`src/rtl/lcd1602_pkg.sv`:
```
// rtl/lcd1602_pkg.sv - shared states, LCD command bytes and sizes for the LCD1602 controller
package lcd1602_pkg;

  typedef enum logic [2:0] {
    ST_IDLE,
    ST_INIT,
    ST_LINE1_ADDR,
    ST_LINE1_DATA,
    ST_LINE2_ADDR,
    ST_LINE2_DATA
  } lcd_state_e;

  localparam logic [7:0] CMD_FUNC_SET = 8'h38;
  localparam logic [7:0] CMD_DISP_ON  = 8'h0C;
  localparam logic [7:0] CMD_CLEAR    = 8'h01;
  localparam logic [7:0] CMD_ENTRY    = 8'h06;
  localparam logic [7:0] CMD_LINE1    = 8'h80;
  localparam logic [7:0] CMD_LINE2    = 8'hC0;

  localparam int MSG_LEN  = 16;
  localparam int INIT_LEN = 4;

  function automatic logic [7:0] init_cmd(input logic [1:0] idx);
    case (idx)
      2'd0:    return CMD_FUNC_SET;
      2'd1:    return CMD_DISP_ON;
      2'd2:    return CMD_CLEAR;
      default: return CMD_ENTRY;
    endcase
  endfunction

endpackage

```
`src/rtl/lcd1602_controller_msg_rom.sv`:
```
// rtl/lcd1602_controller_msg_rom.sv - combinational message ROM, index + column -> ASCII byte
module lcd_msg_rom
  import lcd1602_pkg::*;
(
  input  logic [2:0] idx,
  input  logic [3:0] col,
  output logic [7:0] chr
);

  localparam logic [8*MSG_LEN-1:0] MSG_BLANK  = {MSG_LEN{8'h20}};
  localparam logic [8*MSG_LEN-1:0] MSG_PERFIL = "INGRESE PERFIL *";
  localparam logic [8*MSG_LEN-1:0] MSG_CLAVE  = {"DIGITE CLAVE *", {2{8'h20}}};
  localparam logic [8*MSG_LEN-1:0] MSG_ABIER  = {"ABIERTO", {9{8'h20}}};
  localparam logic [8*MSG_LEN-1:0] MSG_INTRU  = {"INTRUSO", {9{8'h20}}};

  logic [8*MSG_LEN-1:0] line;

  // Column 0 is the leftmost character, held in the most significant byte.
  always_comb begin
    case (idx)
      3'd1:    line = MSG_PERFIL;
      3'd2:    line = MSG_CLAVE;
      3'd3:    line = MSG_ABIER;
      3'd4:    line = MSG_INTRU;
      default: line = MSG_BLANK;
    endcase
    chr = line[8*(MSG_LEN-1-int'(col)) +: 8];
  end

endmodule

```
`src/rtl/lcd1602_controller.sv`:
```
// rtl/lcd1602_controller.sv - LCD1602 write sequencer: init, then refresh line 1 message and line 2 char
module lcd1602_controller
  import lcd1602_pkg::*;
#(
  parameter int CLK_FREQ    = 50_000_000,
  parameter int WAIT_CYCLES = 100_000,
  parameter int DATA_BITS   = 8
) (
  input  logic                 clk,
  input  logic                 reset,
  input  logic                 ready_i,
  input  logic [7:0]           in1,
  input  logic [2:0]           vis1,
  output logic                 rs,
  output logic                 rw,
  output logic                 enable,
  output logic [DATA_BITS-1:0] data
);

  localparam int CW   = $clog2(WAIT_CYCLES);
  localparam int HALF = WAIT_CYCLES / 2;

  if (CLK_FREQ <= 0 || WAIT_CYCLES < 4 || (WAIT_CYCLES % 2) != 0) begin : g_param_check
    $error("lcd1602_controller: invalid CLK_FREQ or WAIT_CYCLES");
  end

  lcd_state_e           state_q, state_d;
  logic [CW-1:0]        cyc_q, cyc_d;
  logic [3:0]           step_q, step_d;
  logic                 rs_q, rs_d;
  logic                 en_q, en_d;
  logic [DATA_BITS-1:0] data_q, data_d;
  logic [2:0]           vis_q, vis_d;
  logic [7:0]           in1_q, in1_d;

  logic                 load;
  logic [7:0]           byte_nx;
  logic [DATA_BITS-1:0] byte_fit;
  logic [3:0]           rom_col;
  logic [7:0]           rom_chr;

  // The ROM is addressed with the column of the slot about to start.
  assign rom_col = (state_q == ST_LINE1_DATA) ? step_q + 4'd1 : 4'd0;

  lcd_msg_rom u_rom (
    .idx (vis_q),
    .col (rom_col),
    .chr (rom_chr)
  );

  if (DATA_BITS == 8) begin : g_fit_eq
    assign byte_fit = byte_nx;
  end else if (DATA_BITS > 8) begin : g_fit_wide
    assign byte_fit = {{(DATA_BITS-8){1'b0}}, byte_nx};
  end else begin : g_fit_narrow
    assign byte_fit = byte_nx[DATA_BITS-1:0];
  end

  always_comb begin
    state_d = state_q;
    cyc_d   = cyc_q;
    step_d  = step_q;
    rs_d    = rs_q;
    en_d    = en_q;
    vis_d   = vis_q;
    in1_d   = in1_q;
    load    = 1'b0;
    byte_nx = 8'h00;

    if (state_q == ST_IDLE) begin
      en_d   = 1'b0;
      cyc_d  = '0;
      step_d = '0;
      if (ready_i) begin
        state_d = ST_INIT;
        rs_d    = 1'b0;
        byte_nx = CMD_FUNC_SET;
        load    = 1'b1;
        en_d    = 1'b1;
      end
    end else if (cyc_q != CW'(WAIT_CYCLES-1)) begin
      cyc_d = cyc_q + 1'b1;
      en_d  = (cyc_q + 1'b1) < CW'(HALF);
    end else begin
      cyc_d = '0;
      load  = 1'b1;
      case (state_q)
        ST_INIT: begin
          rs_d = 1'b0;
          if (step_q == 4'(INIT_LEN-1)) begin
            state_d = ST_LINE1_ADDR;
            step_d  = '0;
            byte_nx = CMD_LINE1;
            vis_d   = vis1;
            in1_d   = in1;
          end else begin
            step_d  = step_q + 4'd1;
            byte_nx = init_cmd(step_q[1:0] + 2'd1);
          end
        end
        ST_LINE1_ADDR: begin
          state_d = ST_LINE1_DATA;
          step_d  = '0;
          rs_d    = 1'b1;
          byte_nx = rom_chr;
        end
        ST_LINE1_DATA: begin
          if (step_q == 4'(MSG_LEN-1)) begin
            state_d = ST_LINE2_ADDR;
            step_d  = '0;
            rs_d    = 1'b0;
            byte_nx = CMD_LINE2;
          end else begin
            step_d  = step_q + 4'd1;
            rs_d    = 1'b1;
            byte_nx = rom_chr;
          end
        end
        ST_LINE2_ADDR: begin
          state_d = ST_LINE2_DATA;
          rs_d    = 1'b1;
          byte_nx = in1_q;
        end
        ST_LINE2_DATA: begin
          // Inputs are re-latched here so a running refresh picks up new values.
          if (ready_i) begin
            state_d = ST_LINE1_ADDR;
            rs_d    = 1'b0;
            byte_nx = CMD_LINE1;
            vis_d   = vis1;
            in1_d   = in1;
          end else begin
            state_d = ST_IDLE;
            load    = 1'b0;
          end
        end
        default: begin
          state_d = ST_IDLE;
          load    = 1'b0;
        end
      endcase
      en_d = load;
    end
  end

  always_comb begin
    data_d = data_q;
    if (load) begin
      data_d = byte_fit;
    end
  end

  always_ff @(posedge clk) begin
    if (reset) begin
      state_q <= ST_IDLE;
      cyc_q   <= '0;
      step_q  <= '0;
      rs_q    <= 1'b0;
      en_q    <= 1'b0;
      data_q  <= '0;
      vis_q   <= '0;
      in1_q   <= '0;
    end else begin
      state_q <= state_d;
      cyc_q   <= cyc_d;
      step_q  <= step_d;
      rs_q    <= rs_d;
      en_q    <= en_d;
      data_q  <= data_d;
      vis_q   <= vis_d;
      in1_q   <= in1_d;
    end
  end

  assign rs     = rs_q;
  assign rw     = 1'b0;
  assign enable = en_q;
  assign data   = data_q;

endmodule

```
`config.mk`:
```
export PLATFORM = asap7
export DESIGN_NAME = lcd1602_controller
export DESIGN_NICKNAME = d
export VERILOG_FILES = /design/src/rtl/lcd1602_pkg.sv /design/src/rtl/lcd1602_controller_msg_rom.sv /design/src/rtl/lcd1602_controller.sv
export SDC_FILE = /design/constraint.sdc
export NUM_CORES = 1
export LEC_CHECK = 0
export ABC_CLOCK_PERIOD_IN_PS = 370
export BUFFER_PORTS_ARGS = -buffer_cell BUFx3_ASAP7_75t_R
export CORE_MARGIN = 0.75
export CORE_UTILIZATION = 62
export CORNER = BC
export CTS_BUF_LIST = BUFx8_ASAP7_75t_R
export CTS_CLUSTER_DIAMETER = 8
export DETAILED_ROUTE_END_ITERATION = 10
export HOLD_SLACK_MARGIN = 6.0
export PLACE_DENSITY = 0.81
export REMOVE_ABC_BUFFERS = 1
export SLEW_MARGIN = 20
export SYNTH_ARGS = -nofsm -noshare
export SYNTH_HDL_FRONTEND = slang
export SYNTH_HIERARCHICAL = 1
export SYNTH_MINIMUM_KEEP_SIZE = 0
export SYNTH_SLANG_ARGS = --single-unit
```
`constraint.sdc`:
```
# times in ps, capacitances in fF
create_clock -name clk -period 370 [get_ports clk]
set_input_delay 74 -clock clk [delete_from_list [all_inputs] [get_ports clk]]
set_output_delay 74 -clock clk [all_outputs]
set_load 1 [all_outputs]
```
==> results of run 1 <==
[sequential cells by signal (all words and copies together) (netlist names)]
| name | cells |
|---|---|
| state_q | 3 |
| in1_q | 8 |
| cyc_q | 17 |
| step_q | 4 |
| vis_q | 3 |
| data | 8 |
| enable | 1 |
| rs | 1 |
[area by class of cell]
type,instances,share of cell area
Inverter,39,0.0368
Multi-Input combinational cell,283,0.589
Sequential cell,45,0.265
Clock inverter,3,0.00530
Tie cell,2,0.00177
Clock buffer,5,0.0177
Tap cell,62,0.0365
Timing Repair Buffer,27,0.0477
[kinds of logic (layout without fill, tap and decap cells)]
group	Yosys count	count (layout)	share of synthesized area
flip-flops	45	45	0.281
buffers and inverters	69	74	0.0921
adder cells (fa/ha/maj)	1	1	0.00281
other	2	2	0.00187
AO/OA/AOI/OAI	111	111	0.267
XOR/XNOR	11	11	0.0381
AND/OR/NAND/NOR	160	160	0.317
[synth_stat cells, drive strengths merged, types with 12 or more instances]
cell / instances
INV: 39
OA211: 21
OA21: 18
NAND2: 30
OR3: 21
BUF: 30
AO21: 32
AND2: 21
OR2: 12
NOR2: 20
AND3: 32
DFFHQN: 45
[cells in the final DEF (no fill, tap or decap), types with 2 or more instances in the layout]
cell type,n
OA21x2,18
NAND3x1,5
OR3x1,21
NOR2x1,20
OR2x2,11
OAI21x1,8
AO22x1,3
BUFx3,27
AND3x1,32
AO32x1,8
NAND2x1,30
OR4x1,3
DFFHQNx1,45
XNOR2x2,3
AND4x1,8
OA211x2,21
INVx1,35
OR4x2,3
AND2x2,21
AOI22x1,4
AO222x2,2
INVx2,3
XOR2x2,7
TIELOx1,2
AO21x1,32
AO221x1,5
OR5x1,3
AOI21x1,5
BUFx8,5
[worst paths after layout]
check / to / cells after the start / startpoint
max: data[2] / 10 / step_q[0]
min: data[4] / 2 / reset
max reg2reg: data[2] / 10 / step_q[0]
min reg2reg: data[5] / 3 / data[5]
[power groups by stage]
| stage | registers [mW] | clock network, mW | logic (mW) |
|---|---|---|---|
| final | 0.190 | 0.135 | 0.0435 |
| after global routing | 0.190 | 0.141 | 0.0456 |
| after CTS | 0.190 | 0.136 | 0.0434 |
| after detailed placement | 0.196 | 0 | 0.0433 |
| after global placement | 0.196 | 0 | 0.0429 |
| after floorplan | 0.198 | 0 | 0.0292 |
[stage by stage]
step / instances / hold WS [ps] / setup slack [ps]
finish: 466 / 43.5 / 55.0
detailed placement: 458 / 49.0 / 57.8
CTS: 466 / 44.9 / 59.1
global route: 466 / 44.3 / 48.2
floorplan: 369 / 47.2 / 40.6
global placement: 458 / 48.0 / 60.9
[metal layers]
metal / track usage / vias to the layer above / wire length (um)
M1: - / 1411 / -
M2: 0.276 / 1896 / 344
M3: 0.188 / 227 / 405
M4: 0.0190 / 23 / 88
M5: 0.0214 / 0 / 18
M6: 0 / 0 / 0
M7: 0 / - / 0
==> results.txt, run 1 <==
* Number of library cell types mapped by synthesis: 42
* FILL cells: 410
* Switch Pwr: 0.0939 mW
* IO Count: 25
- Once placement finished, the instance area stood at 48.4 um2.
- After detailed routing, the number of vias per cell comes to 7.63.
- The signal on the critical path passes through XOR2x2 > AND2x2 > INVx2 > OA211x2 > OR2x2 > AO221x1 > AO32x1 > AO222x2 > AND3x1 > OA21x2.
- Layout-stage area growth over the synthesis result: 6.06%
- CP Max Fanout: 18
- Across the whole layout, storage elements account for 13.1 um2.
- Summing over every cut layer, the via total after detailed routing is 3557.
- Counting the buffers created by CTS gives 5.
- In this run the static leakage power is 34.6 nW.
- Data arrival time of the critical path: 350 ps
- Largest clock skew in the final design: 2.91 ps
* Worst IR drop on VDD: 2.56 mV
- Counting along the longest clock path gives a buffer depth of 2.
- Post-CTS timing repair inserted 0 buffers for setup.
- The worst setup path is launched from a flop.
* Slowest cell delay on critical path: 60 ps
- Wire length of the first global-routing pass: 1380 um
* Largest net degree at the start of global routing: 23
- Post-CTS repair changed the size of 0 cells.
* Sequential group share of total power: 0.515
- Post-synth design cell area: 46.7 um2
- The count of nets left with antenna violations once routing finished came out at 0.
- Share of synthesized registers carrying an async set or reset: 0
- The number of hold buffers added after CTS was 0.
- In the final design database the tool counted 417 nets.
- Vias in the first global route: 2967
- The die is 10.2 um wide.
- In this run the number of H-tree levels came out at 2.
- For this block, the initial DRC count from the detailed router was 136.
* Tcrit/Tclk final: 0.851
* Path type of the worst min-delay path: input port to flop
* Top_reg_cell synth: DFFHQNx1
* TNS Setup: 0 ps
- The run finished with clean final reports.
- After floorplanning, the core was sized to cover 72.3 um2.
- The final number of hold-violating endpoints came to 0.
* Critical path data required time: 405 ps
* Clock Sink Count: 45
- Slack of the worst reg-to-reg path: 55 ps
- Final weighted congestion in routability-driven placement: 0.564
* Maximum frequency from static timing analysis: 3170 MHz
- Mean instance size in the synthesized netlist: 0.117 um2
- Multi-input logic area: 29.2 um2
- DRC violation count after routing: 0
- The HPWL after detailed placement is 635 um.
* Diode count: 0
* Setup repair after global routing missed its margin: no
- Once layout is done, the placed cells without fillers occupy 49.5 um2.
* Slowest stage cell, crit path: DFFHQNx1
- Min Tclk post-route: 315 ps
- TritonCTS built the clock tree.
* Insertion delay to the later sink of the worst-skew pair: 38 ps
- Sequential cell area fraction in the yosys report: 0.281
- # setup viols final: 0
- Power share of the combinational group: 0.118
- Clock-pin slew reported for the worst setup and hold paths after clock tree synthesis: 15 ps
- After detailed routing, the average wire length per cell comes to 1.84 um.
- Headroom to the max-slew limit came out at 0.709.
* Die Area: 104 um2
- Tot Pwr: 0.369 mW
- Gate Count Post-Synth: 399
- For this design the ratio of total power to cell area is 7440 nW/um2.
* Total of warnings raised by yosys: 33
- The die is 10.2 um tall.
- Gate family responsible for the most delay along the worst path: compound AO/OA/AOI/OAI gates
* Site Rows: 31
* Kind of end point of the critical path: flop
* Most area-hungry cell type in the Yosys netlist: DFFHQNx1
- Share of cells above drive strength 1: 0.322
* Final routed wirelength across all metal layers: 857 um
- WS Path Type: flop to flop
* Max Slew Vio Count: 0
* Initial core utilization: 0.646
- Switching share of total power: 0.255
- After synthesis the netlist holds a flip-flop and latch count of 45.
- Buffers placed on the I/O ports in this run total 23.
- GRT Resource Usage Total: 0.103
* Residual overflow from global routing: 0
* Biggest area contributors in the synthesized netlist: DFFHQNx1, AND3x1, AO21x1
- The first TritonRoute pass finished after 4 iterations.
- Core Util, Final: 0.685
* Cell at the root of the clock tree: BUFx8
* Portion of total power attributed to the clock network: 0.367
* Critical path buffer and inverter count: 1
- Max-cap violations in this run came to 0.
- Share of the synthesized area in the top cell type: 0.281
- Tightest Pin Transition: 93.0 ps
- Cell internal power was estimated by the tool at 0.275 mW.
Power figures use the tool's default switching activity.
==> inputs of run 2 (changes only) <==
--- a/config.mk
+++ b/config.mk
@@ -6,11 +6,11 @@
 export NUM_CORES = 1
 export LEC_CHECK = 0
 export ABC_CLOCK_PERIOD_IN_PS = 370
-export BUFFER_PORTS_ARGS = -buffer_cell BUFx3_ASAP7_75t_R
+export BUFFER_PORTS_ARGS = -buffer_cell BUFx2_ASAP7_75t_R
 export CORE_MARGIN = 0.75
 export CORE_UTILIZATION = 62
 export CORNER = BC
-export CTS_BUF_LIST = BUFx8_ASAP7_75t_R
+export CTS_BUF_LIST = BUFx2_ASAP7_75t_R BUFx4_ASAP7_75t_R BUFx8_ASAP7_75t_R
 export CTS_CLUSTER_DIAMETER = 8
 export DETAILED_ROUTE_END_ITERATION = 10
 export HOLD_SLACK_MARGIN = 6.0
==> results.txt, run 2 (synthesized netlist as in run 1, its figures left out) <==
- Across all register-to-register paths, the minimum setup slack is 50 ps.
- After clock tree synthesis, the flow added hold-fix buffers numbering 0.
* Number of cell instances on the worst register-to-register path: 11
- STA classifies the critical path endpoint as a flop.
- Largest net degree at the start of global routing: 23
- Gate family responsible for the most delay along the worst path: compound AO/OA/AOI/OAI gates
- Max Slew Vio Count: 0
- Vias per inst: 7.51
* Maximum number of buffers from clock root to sink: 2
- The final number of hold-violating endpoints is 0.
- Initial core utilization: 0.646
- Min Tclk post-route: 320 ps
* Rel. slew slack: 0.693
* Slowest cell delay on critical path: 46 ps
- Die Area: 104 um2
- After filler insertion, the fill cell instance count of the layout stands at 407.
- Startpoint of the lowest-slack register-to-register path: state_q[0]
* GRT Resource Usage Total: 0.105
- For this run, the number of standard cells in the final layout without fillers is 465.
* Grt peak-use layer: M2
* Pre-CTS setup slack: 52.4 ps
- Largest clock skew in the final design: 3.83 ps
- In the layout the commonest cells are DFFHQNx1, INVx1, AND3x1, AO21x1, NAND2x1.
- Of all nets on the critical path, the largest fanout is 21.
- The sequential cells in the finished layout cover a total of 13.1 um2.
* Level count of the clock H-tree: 2
- M3 wire length: 418 um
* Die height: 10.2 um
* DRC violation count after routing: 0
- Worst IR drop on VDD: 2.32 mV
* Tightest Pin Transition: 98.2 ps
- CTS tree: done
* Multi-input logic area: 29.2 um2
- Critical path buffer and inverter count: 2
- Data on the critical path arrives at its endpoint at 362 ps.
- Count of vias placed by the detailed router: 3491
- Post-route ant nets: 0
- M4 routed WL: 85 um
- After global routing the overflow that remains totals 0.
* Clock-pin slew reported for the worst setup and hold paths after clock tree synthesis: 30 ps
- The count of buffers added on input and output ports is 23.
* Number of gates resized after cts: 0
- The floorplan has 31 rows.
- In this run, the number of DRC markers left after iteration 0 of detailed routing was 102.
- M4 global-route usage: 0.0230
- The first TritonRoute pass finished after 4 iterations.
- Max-cap violations in this run came to 0.
- End of the critical path: data[2]
* Clock Sink Count: 45
- Path type of the worst min-delay path: input port to flop
- Detailed placement ended at an HPWL of 631 um.
- IO Count: 25
* Worst setup margin: 49.9 ps
- Wire length of the first global-routing pass: 1410 um
* M2 usage in global routing: 0.256
* Leading cell type in the layout, fill and taps excluded: DFFHQNx1
- Tot Pwr: 0.326 mW
* Worst path cell trace: INVx1 > AND3x1 > AND2x2 > INVx2 > OA211x2 > OR2x2 > AO221x1 > AO32x1 > AO222x2 > AND3x1 > OA21x2
* Net count, final: 416
- Of the cells placed in the final design, the portion with a size suffix greater than 1 is 0.320.
* Origin of the worst setup path: state_q[0]
- For this run, global-route usage on M3 was measured as 0.209.
* Slowest stage cell, crit path: AND2x2
- Vias in the first global route: 3098
* P per Cell Area: 6710 nW/um2
* Tcrit/Tclk final: 0.865
- Insertion delay to the later sink of the worst-skew pair: 41 ps
- Diode count: 0
- Reg2reg end: data[2]
- TNS Setup: 0 ps
- STA puts the critical path data required time at 412 ps.
- Top reg by flops: cyc_q
- Clock tree synthesis inserted a total of 5 buffers.
* Die width: 10.2 um
- Result of the run: completed
- Post-CTS setup buffers: 0
- In this run the most critical hold path is launched from reset.
- The floorplan step defined a core boundary enclosing 72.3 um2.
* Leakage power: 33.4 nW
- Dividing the detail-routed wire length by the instance count gives 1.85 um.
- Including well taps, the total number of placed cells is 457.
- Cell at the root of the clock tree: BUFx2
- WS Path Type: flop to flop
* Wire length on M2: 334 um
* Layout-stage area growth over the synthesis result: 4.18%
- Largest register FFs: 17
- Static timing analysis puts the maximum clock frequency at 3120 MHz.
* Final weighted congestion in routability-driven placement: 0.576
- For this block, the routed nets add up to 858 um of wire.
- Counting stages on the worst path, the most repeated cell is AND3x1.
* Setup repair after global routing missed its margin: no
* Cell depth of the worst setup path: 11
- Kind of start point of the critical path: flop
- # setup viols final: 0
==> run 2: area by class of cell <==
class | count | area share
tap | 62 | 0.0371
inverter | 39 | 0.0374
clock inverter | 1 | 0.00150
multi-input combinational | 283 | 0.600
timing repair buffer | 26 | 0.0398
tie | 2 | 0.00180
clock buffer | 7 | 0.0126
sequential | 45 | 0.270
==> run 2: metrics by stage <==
step                hold WS, ps  instance area [um2]   util
global placement           47.7                 48.0  0.664
floorplan                  47.2                 44.2      -
CTS                        41.3                 48.7  0.673
finish                     41.6                 48.7  0.673
detailed placement         47.9                 48.0  0.664
global route               40.1                 48.7  0.673
==> run 2: worst register-to-register path: cells and delay by family (launching register included) <==
kind / cells / stage delay (ps)
buffers and inverters: 2 / 44
AO/OA/AOI/OAI: 5 / 122
AND/OR/NAND/NOR: 4 / 114
flip-flops: 1 / 42
==> run 2: how the worst min path moves through the flow <==
stage	end	slack [ps]	cells after the start
global route	data[4]	40	2
CTS	data[4]	41	2
finish	data[5]	42	2
detailed placement	data[5]	48	3
floorplan	cyc_q[2]	47	2
global placement	data[5]	48	3
==> run 2: per-layer routing <==
metal  vias up  part of all wire
M7           -                 0
M5           0             0.022
M6           0                 0
M4          27             0.099
M3         221              0.49
M1        1409                 -
M2        1834              0.39
==> run 2: power breakdown <==
| part | leakage (nW) | switching, mW | total [mW] | internal, mW |
|---|---|---|---|---|
| combinational | 25.5 | 0.0235 | 0.0419 | 0.0184 |
| sequential | 7.40 | 0.00185 | 0.189 | 0.187 |
| clock | 0.462 | 0.0601 | 0.0957 | 0.0355 |
==> inputs of run 3 (changes only) <==
--- a/config.mk
+++ b/config.mk
@@ -5,7 +5,7 @@
 export SDC_FILE = /design/constraint.sdc
 export NUM_CORES = 1
 export LEC_CHECK = 0
-export ABC_CLOCK_PERIOD_IN_PS = 370
+export ABC_CLOCK_PERIOD_IN_PS = 350
 export BUFFER_PORTS_ARGS = -buffer_cell BUFx2_ASAP7_75t_R
 export CORE_MARGIN = 0.75
 export CORE_UTILIZATION = 62
==> constraint.sdc (replaced) <==
# times in ps, capacitances in fF
create_clock -name clk -period 350 [get_ports clk]
set_input_delay 70 -clock clk [delete_from_list [all_inputs] [get_ports clk]]
set_output_delay 70 -clock clk [all_outputs]
set_load 1 [all_outputs]
==> results.txt, run 3 (synthesized netlist as in run 1, its figures left out) <==
- Pre-antenna DRT Iters: 4
- Summed over all nets, the half-perimeter wirelength after detailed placement is 638 um.
- At the pin with the least slew margin, the transition time is 97.7 ps.
- For this run, the total global-route usage over all layers was measured as 0.103.
* Diode count: 0
- Share of cells above drive strength 1: 0.323
- The clock reaches the later pin of the worst-skew pair after 43 ps.
* Clock-pin slew reported for the worst setup and hold paths after clock tree synthesis: 33 ps
- After detailed routing, the number of remaining DRC violations is 0.
- Setup violations remaining at the end of the flow were counted as 0.
- At the end of routability-driven placement, the weighted congestion stood at 0.586.
- Min Tclk post-route: 311 ps
- First DRT Iteration DRCs: 121
* Average wire length per cell after detail routing: 1.85 um
- After detailed routing, the number of vias per cell comes to 7.65.
- Count of buffers from port buffering: 23
* Kind of end point of the critical path: flop
* Residual overflow from global routing: 0
- The worst setup path is of the flop to flop kind.
- The placed instances occupy a cell area of 48.2 um2.
- The tightest min-delay check is of the input port to flop type.
* Number of violations of the max-capacitance limit: 0
- Across the routed clock network, the largest skew measured is 4.55 ps.
- At the end of the flow the core is filled with cells to 0.675.
- Post-CTS setup buffers: 0
* CTS hold repair buffers: 0
* Kind of start point of the critical path: flop
- The layout has 402 filler cells.
- Die Area: 104 um2
- The initial utilization of the core area, before any placement, comes to 0.646.
- The final number of hold-violating endpoints came to 0.
- Measured against its own limit, the worst slew margin works out to 0.695.
* Level count of the clock H-tree: 2
- Pin placement for this block handled 25 I/O pins.
* Final routed wirelength across all metal layers: 866 um
- Die height: 10.2 um
- The worst-case IR drop observed on VDD is 2.17 mV.
* Leading cell type in the layout, fill and taps excluded: DFFHQNx1
- At the worst endpoint, the required time is 394 ps.
- The first global-routing pass estimated 1400 um of wire.
- The count of nets left with antenna violations once routing finished came out at 0.
- From synthesis to final layout, the design area changed by 4.43%.
- The net count of the finished layout is 418.
- Dividing total power by cell area gives a power density of 6980 nW/um2.
- Count of vias placed by the detailed router: 3573
* CTS tree: done
- Ranked by flip-flop count, first place goes to cyc_q.
- Of all nets on the critical path, the largest fanout is 16.
* Leakage power: 33.6 nW
- Clock tree synthesis inserted a total of 5 buffers.
- The via count of the first global-routing pass was 3103.
- Once layout is complete, the cells apart from fillers number 467.
- The clock net in this run drives a total of 45 sinks.
- Commonest cells after routing, fill and taps aside: DFFHQNx1, INVx1, AND3x1, AO21x1, NAND2x1
- The core region is 72.3 um2.
- Including well taps, the total number of placed cells is 459.
- Data arrival time of the critical path: 355 ps
- The register with the most flip-flops in the layout has 17 of them.
- The floorplan has 31 rows.
- TNS Setup: 0 ps
* Number of gates resized after cts: 0
- The die is 10.2 um wide.
* Cell area after layout: 48.8 um2
* Max Slew Vio Count: 0
* Maximum number of buffers from clock root to sink: 2
- Maximum frequency from static timing analysis: 3220 MHz
* Cell at the root of the clock tree: BUFx2
* Result of the run: completed
* Tcrit/Tclk final: 0.888
- Largest net degree at the start of global routing: 23
- Setup repair after global routing left no endpoint under its margin.
## run 3: path summary, 6_finish.rpt
| path | start | end | slack, ps | cells after the start |
|---|---|---|---|---|
| max | step_q[0] | data[0] | 39 | 11 |
| min | reset | state_q[1] | 37 | 2 |
| max reg2reg | step_q[0] | data[0] | 39 | 11 |
| min reg2reg | data[4] | data[4] | 50 | 3 |
## run 3: area by class of cell
type | count | area [um2] | share of cell area
Clock buffer | 5 | 0.365 | 0.00747
Clock inverter | 3 | 0.262 | 0.00538
Inverter | 39 | 1.82 | 0.0374
Multi-Input combinational cell | 283 | 29.2 | 0.599
Sequential cell | 45 | 13.1 | 0.269
Tap cell | 62 | 1.81 | 0.0371
Tie cell | 2 | 0.0875 | 0.00179
Timing Repair Buffer | 28 | 2.11 | 0.0433
## run 3: critical path, cell delays in order, from the launching register on
cell and delay (ps):
DFFHQNx1 65, NOR2x1 26, XNOR2x2 26, AND2x2 33, INVx1 32, AO22x1 26, AO32x1 23, AOI221x1 14
NOR2x1 12, AO21x1 16, AO32x1 22, AND2x2 14
## run 3: per-stage QoR
| stage | setup slack (ps) | power, mW | hold slack [ps] |
|---|---|---|---|
| 2_1_floorplan | 20.6 | 0.240 | 47.2 |
| 3_3_place_gp | 46.2 | 0.251 | 47.6 |
| 3_5_place_dp | 42.5 | 0.251 | 48.5 |
| 4_1_cts | 43.5 | 0.341 | 36.2 |
| 5_1_grt | 29.3 | 0.349 | 35.8 |
| 6_report | 39.1 | 0.341 | 36.9 |
## run 3: power breakdown
part | total, mW | switching, mW | internal, mW
logic | 0.0442 | 0.0248 | 0.0194
clock network | 0.0967 | 0.0707 | 0.0260
registers | 0.200 | 0.00200 | 0.198
## run 3: metal layers
| metal | wire length (um) | up-vias | GRT usage |
|---|---|---|---|
| M4 | 90 | 27 | 0.0165 |
| M2 | 346 | 1893 | 0.266 |
| M5 | 9 | 0 | 0.0181 |
| M1 | - | 1413 | - |
| M7 | 0 | - | 0 |
| M6 | 0 | 0 | 0 |
| M3 | 419 | 240 | 0.201 |
